### config.mk
export PLATFORM = asap7
export DESIGN_NAME = qos_fuente
export DESIGN_NICKNAME = d
export VERILOG_FILES = /design/src/rtl/qos_fuente.sv
export SDC_FILE = /design/constraint.sdc
export NUM_CORES = 1
export LEC_CHECK = 0
export BUFFER_PORTS_ARGS = -buffer_cell BUFx2_ASAP7_75t_R
export CAP_MARGIN = 30
export CELL_PAD_IN_SITES_DETAIL_PLACEMENT = 1
export CELL_PAD_IN_SITES_GLOBAL_PLACEMENT = 1
export CORE_MARGIN = 1.5
export CORE_UTILIZATION = 45
export CORNER = WC
export DETAILED_ROUTE_END_ITERATION = 8
export HOLD_SLACK_MARGIN = 6.0
export MAX_ROUTING_LAYER = M5
export PLACE_DENSITY_LB_ADDON = 0.25
export SKIP_CTS_REPAIR_TIMING = 1
export SYNTH_ARGS = -nofsm -noshare
export SYNTH_HDL_FRONTEND = slang
export SYNTH_SLANG_ARGS = --single-unit
### constraint.sdc
# times in ps, capacitances in fF
create_clock -name clk -period 1520 [get_ports clk]
set_clock_uncertainty 5 [all_clocks]
set_input_delay 152 -clock clk [delete_from_list [all_inputs] [get_ports clk]]
set_output_delay 152 -clock clk [all_outputs]
set_load 2 [all_outputs]
### src/rtl/qos_fuente.sv
// qos_fuente: four-channel round-robin traffic source feeding the QoS FIFO bank.
// Each cycle it pushes at most one word, honours per-channel pause/resume
// commands and the QoS error/idle status, and stops after PALABRAS words per
// channel.
module qos_fuente #(
  parameter int DATA_WIDTH = 6,
  parameter int PALABRAS   = 8
) (
  input  logic                  clk,
  input  logic                  rst,
  input  logic                  enb,
  input  logic                  iniciar_in,
  input  logic [3:0]            pausa_in,
  input  logic [3:0]            continuar_in,
  input  logic                  error_in,
  input  logic                  idle_in,
  output logic [3:0]            push_out,
  output logic [DATA_WIDTH-1:0] data_out,
  output logic [3:0]            pausado_out,
  output logic                  activo_out,
  output logic                  fin_out,
  output logic                  error_out
);

  localparam int         SW   = DATA_WIDTH - 2;
  localparam logic [7:0] PAL8 = 8'(PALABRAS);

  typedef enum logic [2:0] {
    S_IDLE,
    S_ACTIVO,
    S_DRENAR,
    S_FIN,
    S_ERROR
  } state_e;

  state_e                state_q, state_d;
  logic [3:0]            p_q, p_d;
  logic [1:0]            ptr_q, ptr_d;
  logic [7:0]            cnt_q [4];
  logic [7:0]            cnt_d [4];
  logic [SW-1:0]         seq_q [4];
  logic [SW-1:0]         seq_d [4];
  logic [3:0]            push_q, push_d;
  logic [DATA_WIDTH-1:0] data_q, data_d;

  logic [3:0] elig;
  logic       found;
  logic [1:0] sel;
  logic [1:0] cand;
  logic       all_done;

  // Pause register: pause wins over resume when both arrive together.
  always_comb begin
    p_d = (p_q & ~continuar_in) | pausa_in;
  end

  // Eligibility uses this cycle's pause view so a pause takes effect with no bubble.
  always_comb begin
    all_done = 1'b1;
    for (int i = 0; i < 4; i++) begin
      elig[i] = ~p_d[i] && (cnt_q[i] < PAL8);
      if (cnt_q[i] != PAL8) all_done = 1'b0;
    end
  end

  // Round-robin pick: first eligible channel after the last one served.
  always_comb begin
    // NOTE: every combinational output gets a default first so no path can infer a latch.
    found = 1'b0;
    sel   = ptr_q;
    cand  = ptr_q;
    for (int k = 1; k <= 4; k++) begin
      cand = ptr_q + 2'(k);
      if (!found && elig[cand]) begin
        found = 1'b1;
        sel   = cand;
      end
    end
  end

  // Next-state, counters and push generation; enb low freezes everything but pauses.
  always_comb begin
    state_d = state_q;
    ptr_d   = ptr_q;
    cnt_d   = cnt_q;
    seq_d   = seq_q;
    push_d  = '0;
    data_d  = data_q;
    if (enb) begin
      unique case (state_q)
        S_IDLE: begin
          if (iniciar_in) begin
            state_d = S_ACTIVO;
            ptr_d   = 2'd3;
            for (int i = 0; i < 4; i++) begin
              cnt_d[i] = '0;
              seq_d[i] = '0;
            end
          end
        end
        S_ACTIVO: begin
          if (error_in)        state_d = S_ERROR;
          else if (all_done)   state_d = S_DRENAR;
          else if (!iniciar_in) state_d = S_IDLE;
          else if (found) begin
            push_d     = 4'b0001 << sel;
            data_d     = {sel, seq_q[sel]};
            seq_d[sel] = seq_q[sel] + SW'(1);
            cnt_d[sel] = cnt_q[sel] + 8'd1;
            ptr_d      = sel;
          end
        end
        S_DRENAR: begin
          if (error_in)     state_d = S_ERROR;
          else if (idle_in) state_d = S_FIN;
        end
        S_FIN: begin
          if (error_in)         state_d = S_ERROR;
          else if (!iniciar_in) state_d = S_IDLE;
        end
        S_ERROR: state_d = S_ERROR;
        default: state_d = S_IDLE;
      endcase
    end
  end

  // FSM state register.
  always_ff @(posedge clk or negedge rst) begin
    // NOTE: sequential state uses non-blocking assignments so all registers update together.
    if (!rst) state_q <= S_IDLE;
    else      state_q <= state_d;
  end

  // Datapath registers, including the small per-channel tables.
  always_ff @(posedge clk or negedge rst) begin
    if (!rst) begin
      p_q    <= '0;
      ptr_q  <= 2'd3;
      push_q <= '0;
      data_q <= '0;
      // NOTE: the per-channel tables are only four entries, so they are reset like plain registers.
      for (int i = 0; i < 4; i++) begin
        cnt_q[i] <= '0;
        seq_q[i] <= '0;
      end
    end else begin
      p_q    <= p_d;
      ptr_q  <= ptr_d;
      push_q <= push_d;
      data_q <= data_d;
      cnt_q  <= cnt_d;
      seq_q  <= seq_d;
    end
  end

  assign push_out    = push_q;
  assign data_out    = data_q;
  assign pausado_out = p_q;
  assign activo_out  = (state_q == S_ACTIVO);
  assign fin_out     = (state_q == S_FIN);
  assign error_out   = (state_q == S_ERROR);

endmodule

==> results.md, run 1 <==
- Number of max-cap violations: 0
- Clock tree from TritonCTS: built
- M3 wire length: 562 um
- Routed len/inst: 2.23 um
- Worst vdd ir: 1.67 mV
- Mean Syn Cell Area: 0.152 um^2
- FF-to-FF path depth: 8
- Switch share: 0.456
- Static leakage: 540 nW
- Setup_tns: 0 ps
- Top Ports: 31
- Die Width: 13.9 um
- Post-synthesis cell type count: 39
- Flop-to-flop setup slack: 828 ps
- Worst-path clk slew: 32 ps
- DRC Markers: 0
- Flip-flop and latch count after synthesis: 67
- Peak Freq: 1450 MHz
- Hpwl dp: 873 um
- Fillers: 761
- Critical Path Source: cnt_q[6]
- Int Power: 0.124 mW
- CTS Buffer Depth: 2
- CP arrival: 769 ps
- Gr usage total: 0.0967
- Post-route minimum period: 692 ps
- Via count: 3791
- Final #Nets: 452
- Final ANT Viol Nets: 0
- M4 WL: 93 um
- Reg-to-reg endpoint: cnt_q[2]
- Setup CP Type: reg -> reg
- Initial core utilization: 0.469
- Final worst slack: 828 ps
- Total wire length: 1.16 mm
- Sequential power share: 0.286
- M2 wire length: 458 um
- Clock Power Share: 0.124
- Area grow syn2layout: 12.9%
- Layout cell share with drive strength beyond 1: 0.251
- Starting DRC count in detailed routing: 104
- Critical Path Start Type: flip-flop
- Most numerous cell in the Yosys netlist: DFFASRHQNx1
- Top cell type's share of synthesized area: 0.474
- Dpl ws: 793 ps
- Crit path to: cnt_q[2]
- Crit. End Element: flip-flop
- Rows: 39
- Seq/Total Area, Yosys: 0.474
- Core Area: 114 um^2
- Max-slew violation count: 0
- Final Hold Fails: 0
- Global-route M4 utilization: 0.0191
- # setup viols final: 0
- H-Tree Level Count: 3
- Synth area leaders: DFFASRHQNx1 (47%), OAI22x1 (5.4%), NOR2x1 (4.4%), INVx1 (3.6%), OA211x2 (3.3%)
- Die Area: 194 um^2
- Placer congestion estimate: 0.620
- Pwr Density: 3800 nW/um^2
- Drt pass-1 iters: 4
- Async S/R FF share, synth: 1.00
- Clock Sink Count: 67
- Via density: 7.29
- CP max FO: 21
- Switching pwr: 0.105 mW
- CTS root buffer: BUFx4
- ANT cells: 0
- PortBufs: 30
- Synth area leader: DFFASRHQNx1
- Largest net degree at the start of global routing: 39
- Gr ovfl total: 0
- Yosys warns: 1
- Status: complete, no violations
- Final period util: 0.455
- Slew @ Worst Pin: 216 ps
- Critical Path RT: 1598 ps
- Hold crit path type: in -> async
- Global Route M3 Usage: 0.141
- Primary FF master, synth: DFFASRHQNx1
- CTS buffer count: 9
- Worst skew pair latency: 90 ps
- Busiest layer in global routing: M2
- Synthesized area: 53.6 um^2
- Critical R2R Launch: cnt_q[6]
- Top cells by count, synth: DFFASRHQNx1 (67), INVx1 (44), NOR2x1 (27)
- Cell count after synthesis: 353
- Worst slew margin: 0.326
- Vias in the first global route: 3519
- M2 GRT Util: 0.179
- Final cell utilization of the core: 0.529
- First-pass GRT wire length: 1.86 mm
- DIE HEIGHT: 13.9 um
- Unrepaired setup endpoints after global routing: false
- Comb pwr share: 0.590
-- worst max-delay path: stages, from the launching register on --
cell         delay [ps]
DFFASRHQNx1          96
AND4x2               69
AND4x2               67
AO221x2              78
OAI21x1              91
AO21x1               75
AOI21x1             104
INVx1                41
AO32x1               54
-- cell type report --
| class | count | area, um^2 | area share |
|---|---|---|---|
| clock inverters | 1 | 0.0729 | 0.00120 |
| tie cells | 67 | 2.93 | 0.0484 |
| flip-flops and latches | 67 | 25.4 | 0.420 |
| clock buffers | 14 | 1.62 | 0.0267 |
| inverters | 45 | 1.98 | 0.0328 |
| repair buffers | 31 | 2.27 | 0.0376 |
| well taps | 78 | 2.27 | 0.0376 |
| multi-input cells | 217 | 24.0 | 0.396 |
-- routing by layer --
layer	up-vias	part of all wire
M7	-	0
M2	2191	0.40
M4	42	0.080
M6	0	0
M3	206	0.48
M5	0	0.039
M1	1352	-
-- power by group through the flow --
stage | Sequential [mW] | Clock [mW] | Combinational [mW]
3_5_place_dp | 0.0664 | 0 | 0.135
6_report | 0.0657 | 0.0285 | 0.136
3_3_place_gp | 0.0663 | 0 | 0.134
2_1_floorplan | 0.0637 | 0 | 0.125
4_1_cts | 0.0656 | 0.0288 | 0.135
5_1_grt | 0.0667 | 0.0302 | 0.142
-- stage by stage --
stage,cells,total power [mW],area [um^2],hold slack [ps]
CTS,520,0.230,60.5,79.8
floorplan,419,0.189,56.5,75.8
global placement,505,0.200,58.8,80.1
detailed placement,505,0.201,58.8,81.1
finish,520,0.230,60.5,77.0
global route,520,0.239,60.5,76.3
-- worst min-delay path by stage --
stage	start	end	slack (ps)	depth (start not counted)
finish	rst	state_q[2]	77	1
detailed placement	data_out[5]	data_out[5]	81	1
floorplan	data_out[5]	data_out[5]	76	1
global route	rst	state_q[2]	76	1
CTS	rst	state_q[2]	80	1
global placement	data_out[5]	data_out[5]	80	1
-- logic make-up after synthesis --
family / after synthesis / share of synthesized area
AO/OA/AOI/OAI: 106 / 0.246
XOR/XNOR: 2 / 0.00598
buffers and inverters: 68 / 0.0786
flip-flops: 67 / 0.474
other: 1 / 0.000816
AND/OR/NAND/NOR: 109 / 0.195
-- cell usage in the layout (no fill, tap or decap), types with 4 or more instances in the layout --
cell / synthesis / final
NOR2x1: 27 / 27
AO21x1: 17 / 17
NAND2x1: 15 / 15
OAI22x1: 20 / 20
INVx1: 44 / 44
OA21x2: 16 / 16
OA211x2: 15 / 15
OR3x1: 12 / 12
AND2x2: 13 / 13
AO211x2: 4 / 4
DFFASRHQNx1: 67 / 67
AO32x1: 8 / 8
AOI21x1: 6 / 6
BUFx2: 7 / 32
OR2x2: 6 / 6
AND5x1: 6 / 6
OAI21x1: 8 / 8
AND3x1: 11 / 11
BUFx4: 0 / 9
AND4x1: 10 / 10
TIEHIx1: 1 / 67
AO221x1: 7 / 7
-- sequential cells by signal, indices dropped and copies added, names as in the netlist --
signal and cells:
cnt_q 32, data_out 6, pausado_out 4, ptr_q 2
push_out 4, seq_q 16, state_q 3
Note: power is estimated with default switching activity, not from simulation.
==> run 2: changes to the inputs <==
Settings changed: ABC_AREA set to 1.
Clock period 1520 ps to 660 ps, I/O delays scaled along.
==> run 2 against run 1 <==
Die area up 7.7%; largest power group unchanged; area after synthesis rose by 9.9%; combinational power up 110%; synthesized cell count is 13% higher; maximum frequency grew 7.9%; clock-buffer cell count did not move; worst hold slack worse by 64 ps; sequential power up 60%; first-iteration DRC count rose by 13%; global-route usage up 0.30 points; setup slack got worse by 810 ps; power up 100%.
==> results.md, run 2 <==
- Status: complete, no violations
- Die Width: 14.4 um (+3.8%)
- # setup viols final: 0 (unchanged)
- Fillers: 942 (+24%)
- Worst path bufs/invs: 2 (+1)
- Core Area: 126 um^2 (+10%)
- Most numerous cell in the Yosys netlist: DFFASRHQNx1
- Via count: 4153 (+9.5%)
- Slew @ Worst Pin: 207 ps (-8.55 ps)
- Synthesized area: 58.9 um^2 (+9.9%)
- Gr ovfl total: 0 (unchanged)
- Worst-path clk slew: 32 ps (about the same)
- Starting DRC count in detailed routing: 118 (+13%)
- Placed Cells: 625 (+24%)
- Crit-path leading delay family: XOR/XNOR gates
- Worst slew margin: 0.353 (+0.0267)
- CTS Buffer Depth: 2 (unchanged)
- Gr usage total: 0.0997 (+0.00303)
- Final ANT Viol Nets: 0 (unchanged)
- ANT cells: 0 (unchanged)
- Synth area leaders: DFFASRHQNx1 (43%), OAI21x1 (8.3%), AOI21x1 (7.1%), NAND2x1 (6.5%), NOR2x1 (5.8%)
- Flop-to-flop setup slack: 19 ps (-810 ps)
- Drt pass-1 iters: 3 (-1)
- PortBufs: 30 (unchanged)
- Cell count after synthesis: 398 (+13%)
- Setup CP Type: reg -> reg
- Final #Nets: 595 (+32%)
- Top Ports: 31 (unchanged)
- Hold WS: 13.3 ps (-63.7 ps)
- CP max FO: 6 (-71%)
- Mean Syn Cell Area: 0.148 um^2 (-2.5%)
- Die Area: 209 um^2 (+7.7%)
- Routed len/inst: 1.92 um (-14%)
- Peak Freq: 1560 MHz (+7.9%)
- Most flops, register: cnt_q
- H-Tree Level Count: 3 (unchanged)
- Post-synthesis cell type count: 31 (-21%)
- CP arrival: 692 ps (-77 ps)
- Most frequent cells in the layout: BUFx2 (102), DFFASRHQNx1 (67), TIEHIx1 (67)
- Switch share: 0.499 (+0.0431)
- Commonest non-fill, non-tap cell in the layout: BUFx2
- Final Hold Fails: 0 (unchanged)
- Synth area leader: DFFASRHQNx1
- Initial core utilization: 0.467 (-0.00184)
- Max-slew violation count: 0 (unchanged)
- DRC Markers: 0 (unchanged)
- Worst skew pair latency: 92 ps (+2 ps)
- First-pass GRT wire length: 2.04 mm (+9.8%)
- Via density: 6.23 (-15%)
- Critical Path RT: 711 ps (-886 ps)
- Critical Path Start Type: flip-flop
- Final period util: 0.972 (+0.517)
- Layout cell share with drive strength beyond 1: 0.321 (+0.0702)
- DR top layer: M5
- DP Area: 70.1 um^2 (+19%)
- Placer congestion estimate: 0.609 (-1.7%)
- Largest register FFs: 32 (unchanged)
- Clock Power Share: 0.143 (+0.019)
- Area grow syn2layout: 26.5%
- Seq/Total Area, Yosys: 0.431 (-0.0428)
- Hold crit path type: in -> async
- M3 wire length: 663 um (+18%)
- Clock tree from TritonCTS: built
- Worst vdd ir: 2.36 mV (+42%)
- Pwr Density: 6220 nW/um^2 (+64%)
- CTS root buffer: BUFx4
- CTS buffer count: 9 (unchanged)
- Clock Sink Count: 67 (unchanged)
- Post-Layout Inst Area: 74.5 um^2 (+23%)
- Total wire length: 1.28 mm (+11%)
- FF-to-FF path depth: 13 (+5)
- Comb pwr share: 0.630 (+0.040)
- CP max stage cell: DFFASRHQNx1
- Number of max-cap violations: 0 (unchanged)
- Top cells by count, synth: DFFASRHQNx1 (67), INVx1 (49), NAND2x1 (44)
- Crit. End Element: flip-flop
- Flip-flop and latch count after synthesis: 67 (unchanged)
- Yosys warns: 1 (unchanged)
- Largest net degree at the start of global routing: 38 (-2.6%)
- DIE HEIGHT: 14.4 um (+3.8%)
- M4 WL: 74 um (-20%)
- Final non-filler cell total: 667 (+28%)
- Primary FF master, synth: DFFASRHQNx1
- Sequential power share: 0.227 (-0.059)
- Post-route minimum period: 641 ps (-50.5 ps)
- Slowest stage delay, CP: 123 ps (+19 ps)
- Critical path depth: 13 (+5)
- Crit-path cells: XOR2x2 -> INVx1 -> OAI21x1 -> NAND2x2 -> XOR2x2 -> NAND2x2 -> BUFx6f -> AOI21x1 -> OAI21x1 -> NAND2x2 -> NAND3x2 -> XOR2x2 -> OAI21x1
- Rows: 41 (+5.1%)
- Hpwl dp: 966 um (+11%)
- M2 wire length: 504 um (+10%)
- Vias in the first global route: 3995 (+14%)
- Static leakage: 777 nW (+44%)
- Int Power: 0.231 mW (+86%)
- Top cell type's share of synthesized area: 0.431 (-0.0428)
- Switching pwr: 0.232 mW (+120%)
- Async S/R FF share, synth: 1.00 (unchanged)
- Unrepaired setup endpoints after global routing: true
## run 2: final cells by class
cell class,count,area (um^2),area share
Clock buffer,14,1.62,0.0217
Clock inverter,1,0.0729,0.000978
Inverter,58,2.77,0.0372
Multi-Input combinational cell,263,30.2,0.406
Sequential cell,67,25.4,0.341
Tap cell,82,2.39,0.0321
Tie cell,67,2.93,0.0393
Timing Repair Buffer,115,9.13,0.122
## run 2: path summary, 6_finish.rpt
path | start | endpoint
max | ptr_q[0] | seq_q[3]
min | rst | pausado_out[0]
max reg2reg | ptr_q[0] | seq_q[3]
min reg2reg | seq_q[8] | seq_q[8]
max in group asynchronous | rst | seq_q[1]
min in group clk | error_in | state_q[2]
## run 2: metal layers
metal / vias up / global-route usage
M1: 1598 / -
M2: 2369 / 0.169
M3: 154 / 0.160
M4: 32 / 0.0192
M5: 0 / 0.0236
M6: 0 / -
M7: - / -
## run 2: cells by family (layout without fill, tap and decap cells)
group,after synthesis,after routing,synth area share
compound gates,116,116,0.236
xor+xnor,6,6,0.0166
buf+inv,67,188,0.0633
flops,67,67,0.431
other cells,1,67,0.000742
simple gates,141,141,0.253
## run 2: power by group through the flow
stage	registers (mW)	logic (mW)	clock network, mW
2_1_floorplan	0.104	0.215	0
3_3_place_gp	0.107	0.270	0
3_5_place_dp	0.107	0.272	0
4_1_cts	0.105	0.273	0.0676
5_1_grt	0.107	0.307	0.0710
6_report	0.105	0.292	0.0664
## run 2: stage by stage
stage	setup slack [ps]	power [mW]	setup TNS, ps	utilization
floorplan	17.5	0.318	0	-
global placement	-40.1	0.377	-904	0.556
detailed placement	-53.2	0.379	-1327	0.556
CTS	-58.9	0.446	-1500	0.569
global route	-8.71	0.484	-84.1	0.591
finish	18.7	0.464	0	0.591
==> run 3: changes to the inputs <==
Clock period 660 ps to 792 ps, I/O delays scaled along.
==> run 3 against run 2 <==
Non-clock buffer count fell by 72; combinational power is 32% lower; maximum frequency shrank 15%; wire length decreased by 7.3%; cell count shrank 11%; largest cell class unchanged; largest power group unchanged.
==> results.md, run 3 (synthesis gave the netlist of run 2 again) <==
- Status: complete, no violations
- Final ANT Viol Nets: 0 (unchanged)
- M3 wire length: 627 um (-5.4%)
- ANT cells: 0 (unchanged)
- Number of max-cap violations: 0 (unchanged)
- Via density: 6.47 (+4.0%)
- Worst slew margin: 0.262 (-0.0907)
- M2 wire length: 463 um (-8.1%)
- Peak Freq: 1330 MHz (-15%)
- Gr usage total: 0.0941 (-0.00561)
- Crit-path cells: INVx2 -> NAND3x1 -> AOI21x1 -> NOR2x2 -> INVx1 -> NOR2x2 -> NOR2x1 -> NOR2x2 -> OAI21x1 -> NAND2x2 -> NAND2x2 -> OAI21x1 -> NAND2x2 -> OAI21x1
- DIE HEIGHT: 14.4 um (unchanged)
- Layout cell share with drive strength beyond 1: 0.214 (-0.107)
- Fillers: 876 (-7.0%)
- Initial core utilization: 0.467 (unchanged)
- Worst path bufs/invs: 2 (unchanged)
- Rows: 41 (unchanged)
- Hpwl dp: 918 um (-5.0%)
- Critical Path RT: 844 ps (+133 ps)
- DRC Markers: 0 (unchanged)
- Routed len/inst: 1.99 um (+3.8%)
- Final period util: 0.948 (-0.0234)
- PortBufs: 30 (unchanged)
- Setup_tns: 0 ps (unchanged)
- CP arrival: 803 ps (+110 ps)
- CP max FO: 12 (+6)
- Gr ovfl total: 0 (unchanged)
- Crit. End Element: flip-flop
- Unrepaired setup endpoints after global routing: false
- Clock tree from TritonCTS: built
- Setup CP Type: reg -> reg
- Area grow syn2layout: 16.0%
- M4 WL: 59 um (-20%)
- Max-slew violation count: 0 (unchanged)
- Final cell utilization of the core: 0.542 (-0.0491)
- CP max stage cell: DFFASRHQNx1
- Most flops, register: cnt_q
- Slowest stage delay, CP: 143 ps (+19 ps)
- CTS root buffer: BUFx4
- Placer congestion estimate: 0.600 (-1.5%)
- Worst vdd ir: 1.58 mV (-33%)
- Largest register FFs: 32 (unchanged)
- Most frequent cells in the layout: DFFASRHQNx1 (67), TIEHIx1 (67), INVx1 (49)
- Via count: 3858 (-7.1%)
- Critical R2R Launch: ptr_q[0]
- Slew @ Worst Pin: 236 ps (+29.0 ps)
- Post-route minimum period: 751 ps (+110 ps)
- Largest net degree at the start of global routing: 36 (-5.3%)
- Clock Sink Count: 67 (unchanged)
- Die Area: 209 um^2 (unchanged)
- Hold crit path type: in -> reg
- Total wire length: 1.19 mm (-7.3%)
- Top Ports: 31 (unchanged)
- Vias in the first global route: 3726 (-6.7%)
- Die Width: 14.4 um (unchanged)
- Final #Nets: 523 (-12%)
- Critical Path Source: ptr_q[0]
- Core Area: 126 um^2 (unchanged)
- Hold path start: pausa_in[1]
- Starting DRC count in detailed routing: 91 (-23%)
- Pwr Density: 5080 nW/um^2 (-18%)
- Crit-path leading delay family: simple AND/OR/NAND/NOR gates
- Worst-path clk slew: 33 ps (about the same)
- Static leakage: 648 nW (-17%)
- Worst skew pair latency: 93 ps (about the same)
- H-Tree Level Count: 3 (unchanged)
- Final Hold Fails: 0 (unchanged)
- CTS buffer count: 9 (unchanged)
- Critical Path Start Type: flip-flop
- CTS Buffer Depth: 2 (unchanged)
- First-pass GRT wire length: 1.92 mm (-6.1%)
- Drt pass-1 iters: 3 (unchanged)
- # setup viols final: 0 (unchanged)
run 3: power breakdown:
| part | internal (mW) | leakage [nW] | switching [mW] | total (mW) |
|---|---|---|---|---|
| Combinational | 0.0566 | 480 | 0.141 | 0.198 |
| Sequential | 0.0737 | 134 | 0.0145 | 0.0883 |
| Clock | 0.0335 | 34.3 | 0.0276 | 0.0611 |
| Total | 0.164 | 648 | 0.183 | 0.348 |
run 3: tightest hold or removal path: stages:
cell and delay, ps:
BUFx2 25, INVx1 13, OAI21x1 15
run 3: cell type report:
class	instances	area, um^2	area share
tie	67	2.93	0.0429
inverter	58	2.76	0.0403
clock inverter	2	0.160	0.00235
sequential	67	25.4	0.372
timing repair buffer	43	3.18	0.0465
tap	82	2.39	0.0350
clock buffer	14	1.78	0.0260
multi-input combinational	263	29.8	0.435
run 3: metrics by stage:
stage               cells  power, mW  hold WS [ps]  cell area, um^2  setup WS, ps
floorplan             464      0.265          31.4             61.8           150
global placement      572      0.286          79.4             65.8          50.8
detailed placement    572      0.288          82.4             65.8          47.1
CTS                   588      0.349         -8.16             67.8          44.3
global route          596      0.362          8.44             68.4          7.16
finish                596      0.348          10.4             68.4          40.9
run 3: worst paths after layout:
kind / endpoint / slack, ps / cells after the start
worst max-delay path: cnt_q[3] / 41 / 14
min in group asynchronous: pausado_out[0] / 21 / 2
worst max register to register: cnt_q[3] / 41 / 14
worst min-delay path: pausado_out[1] / 10 / 3
max in group asynchronous: seq_q[9] / 552 / 3
worst min register to register: seq_q[9] / 82 / 1
run 3: per-layer routing:
metal  track usage  share of wire
M2           0.155           0.39
M3           0.154           0.53
M4          0.0177          0.050
M5          0.0243          0.030
M6               -              0
M7               -              0
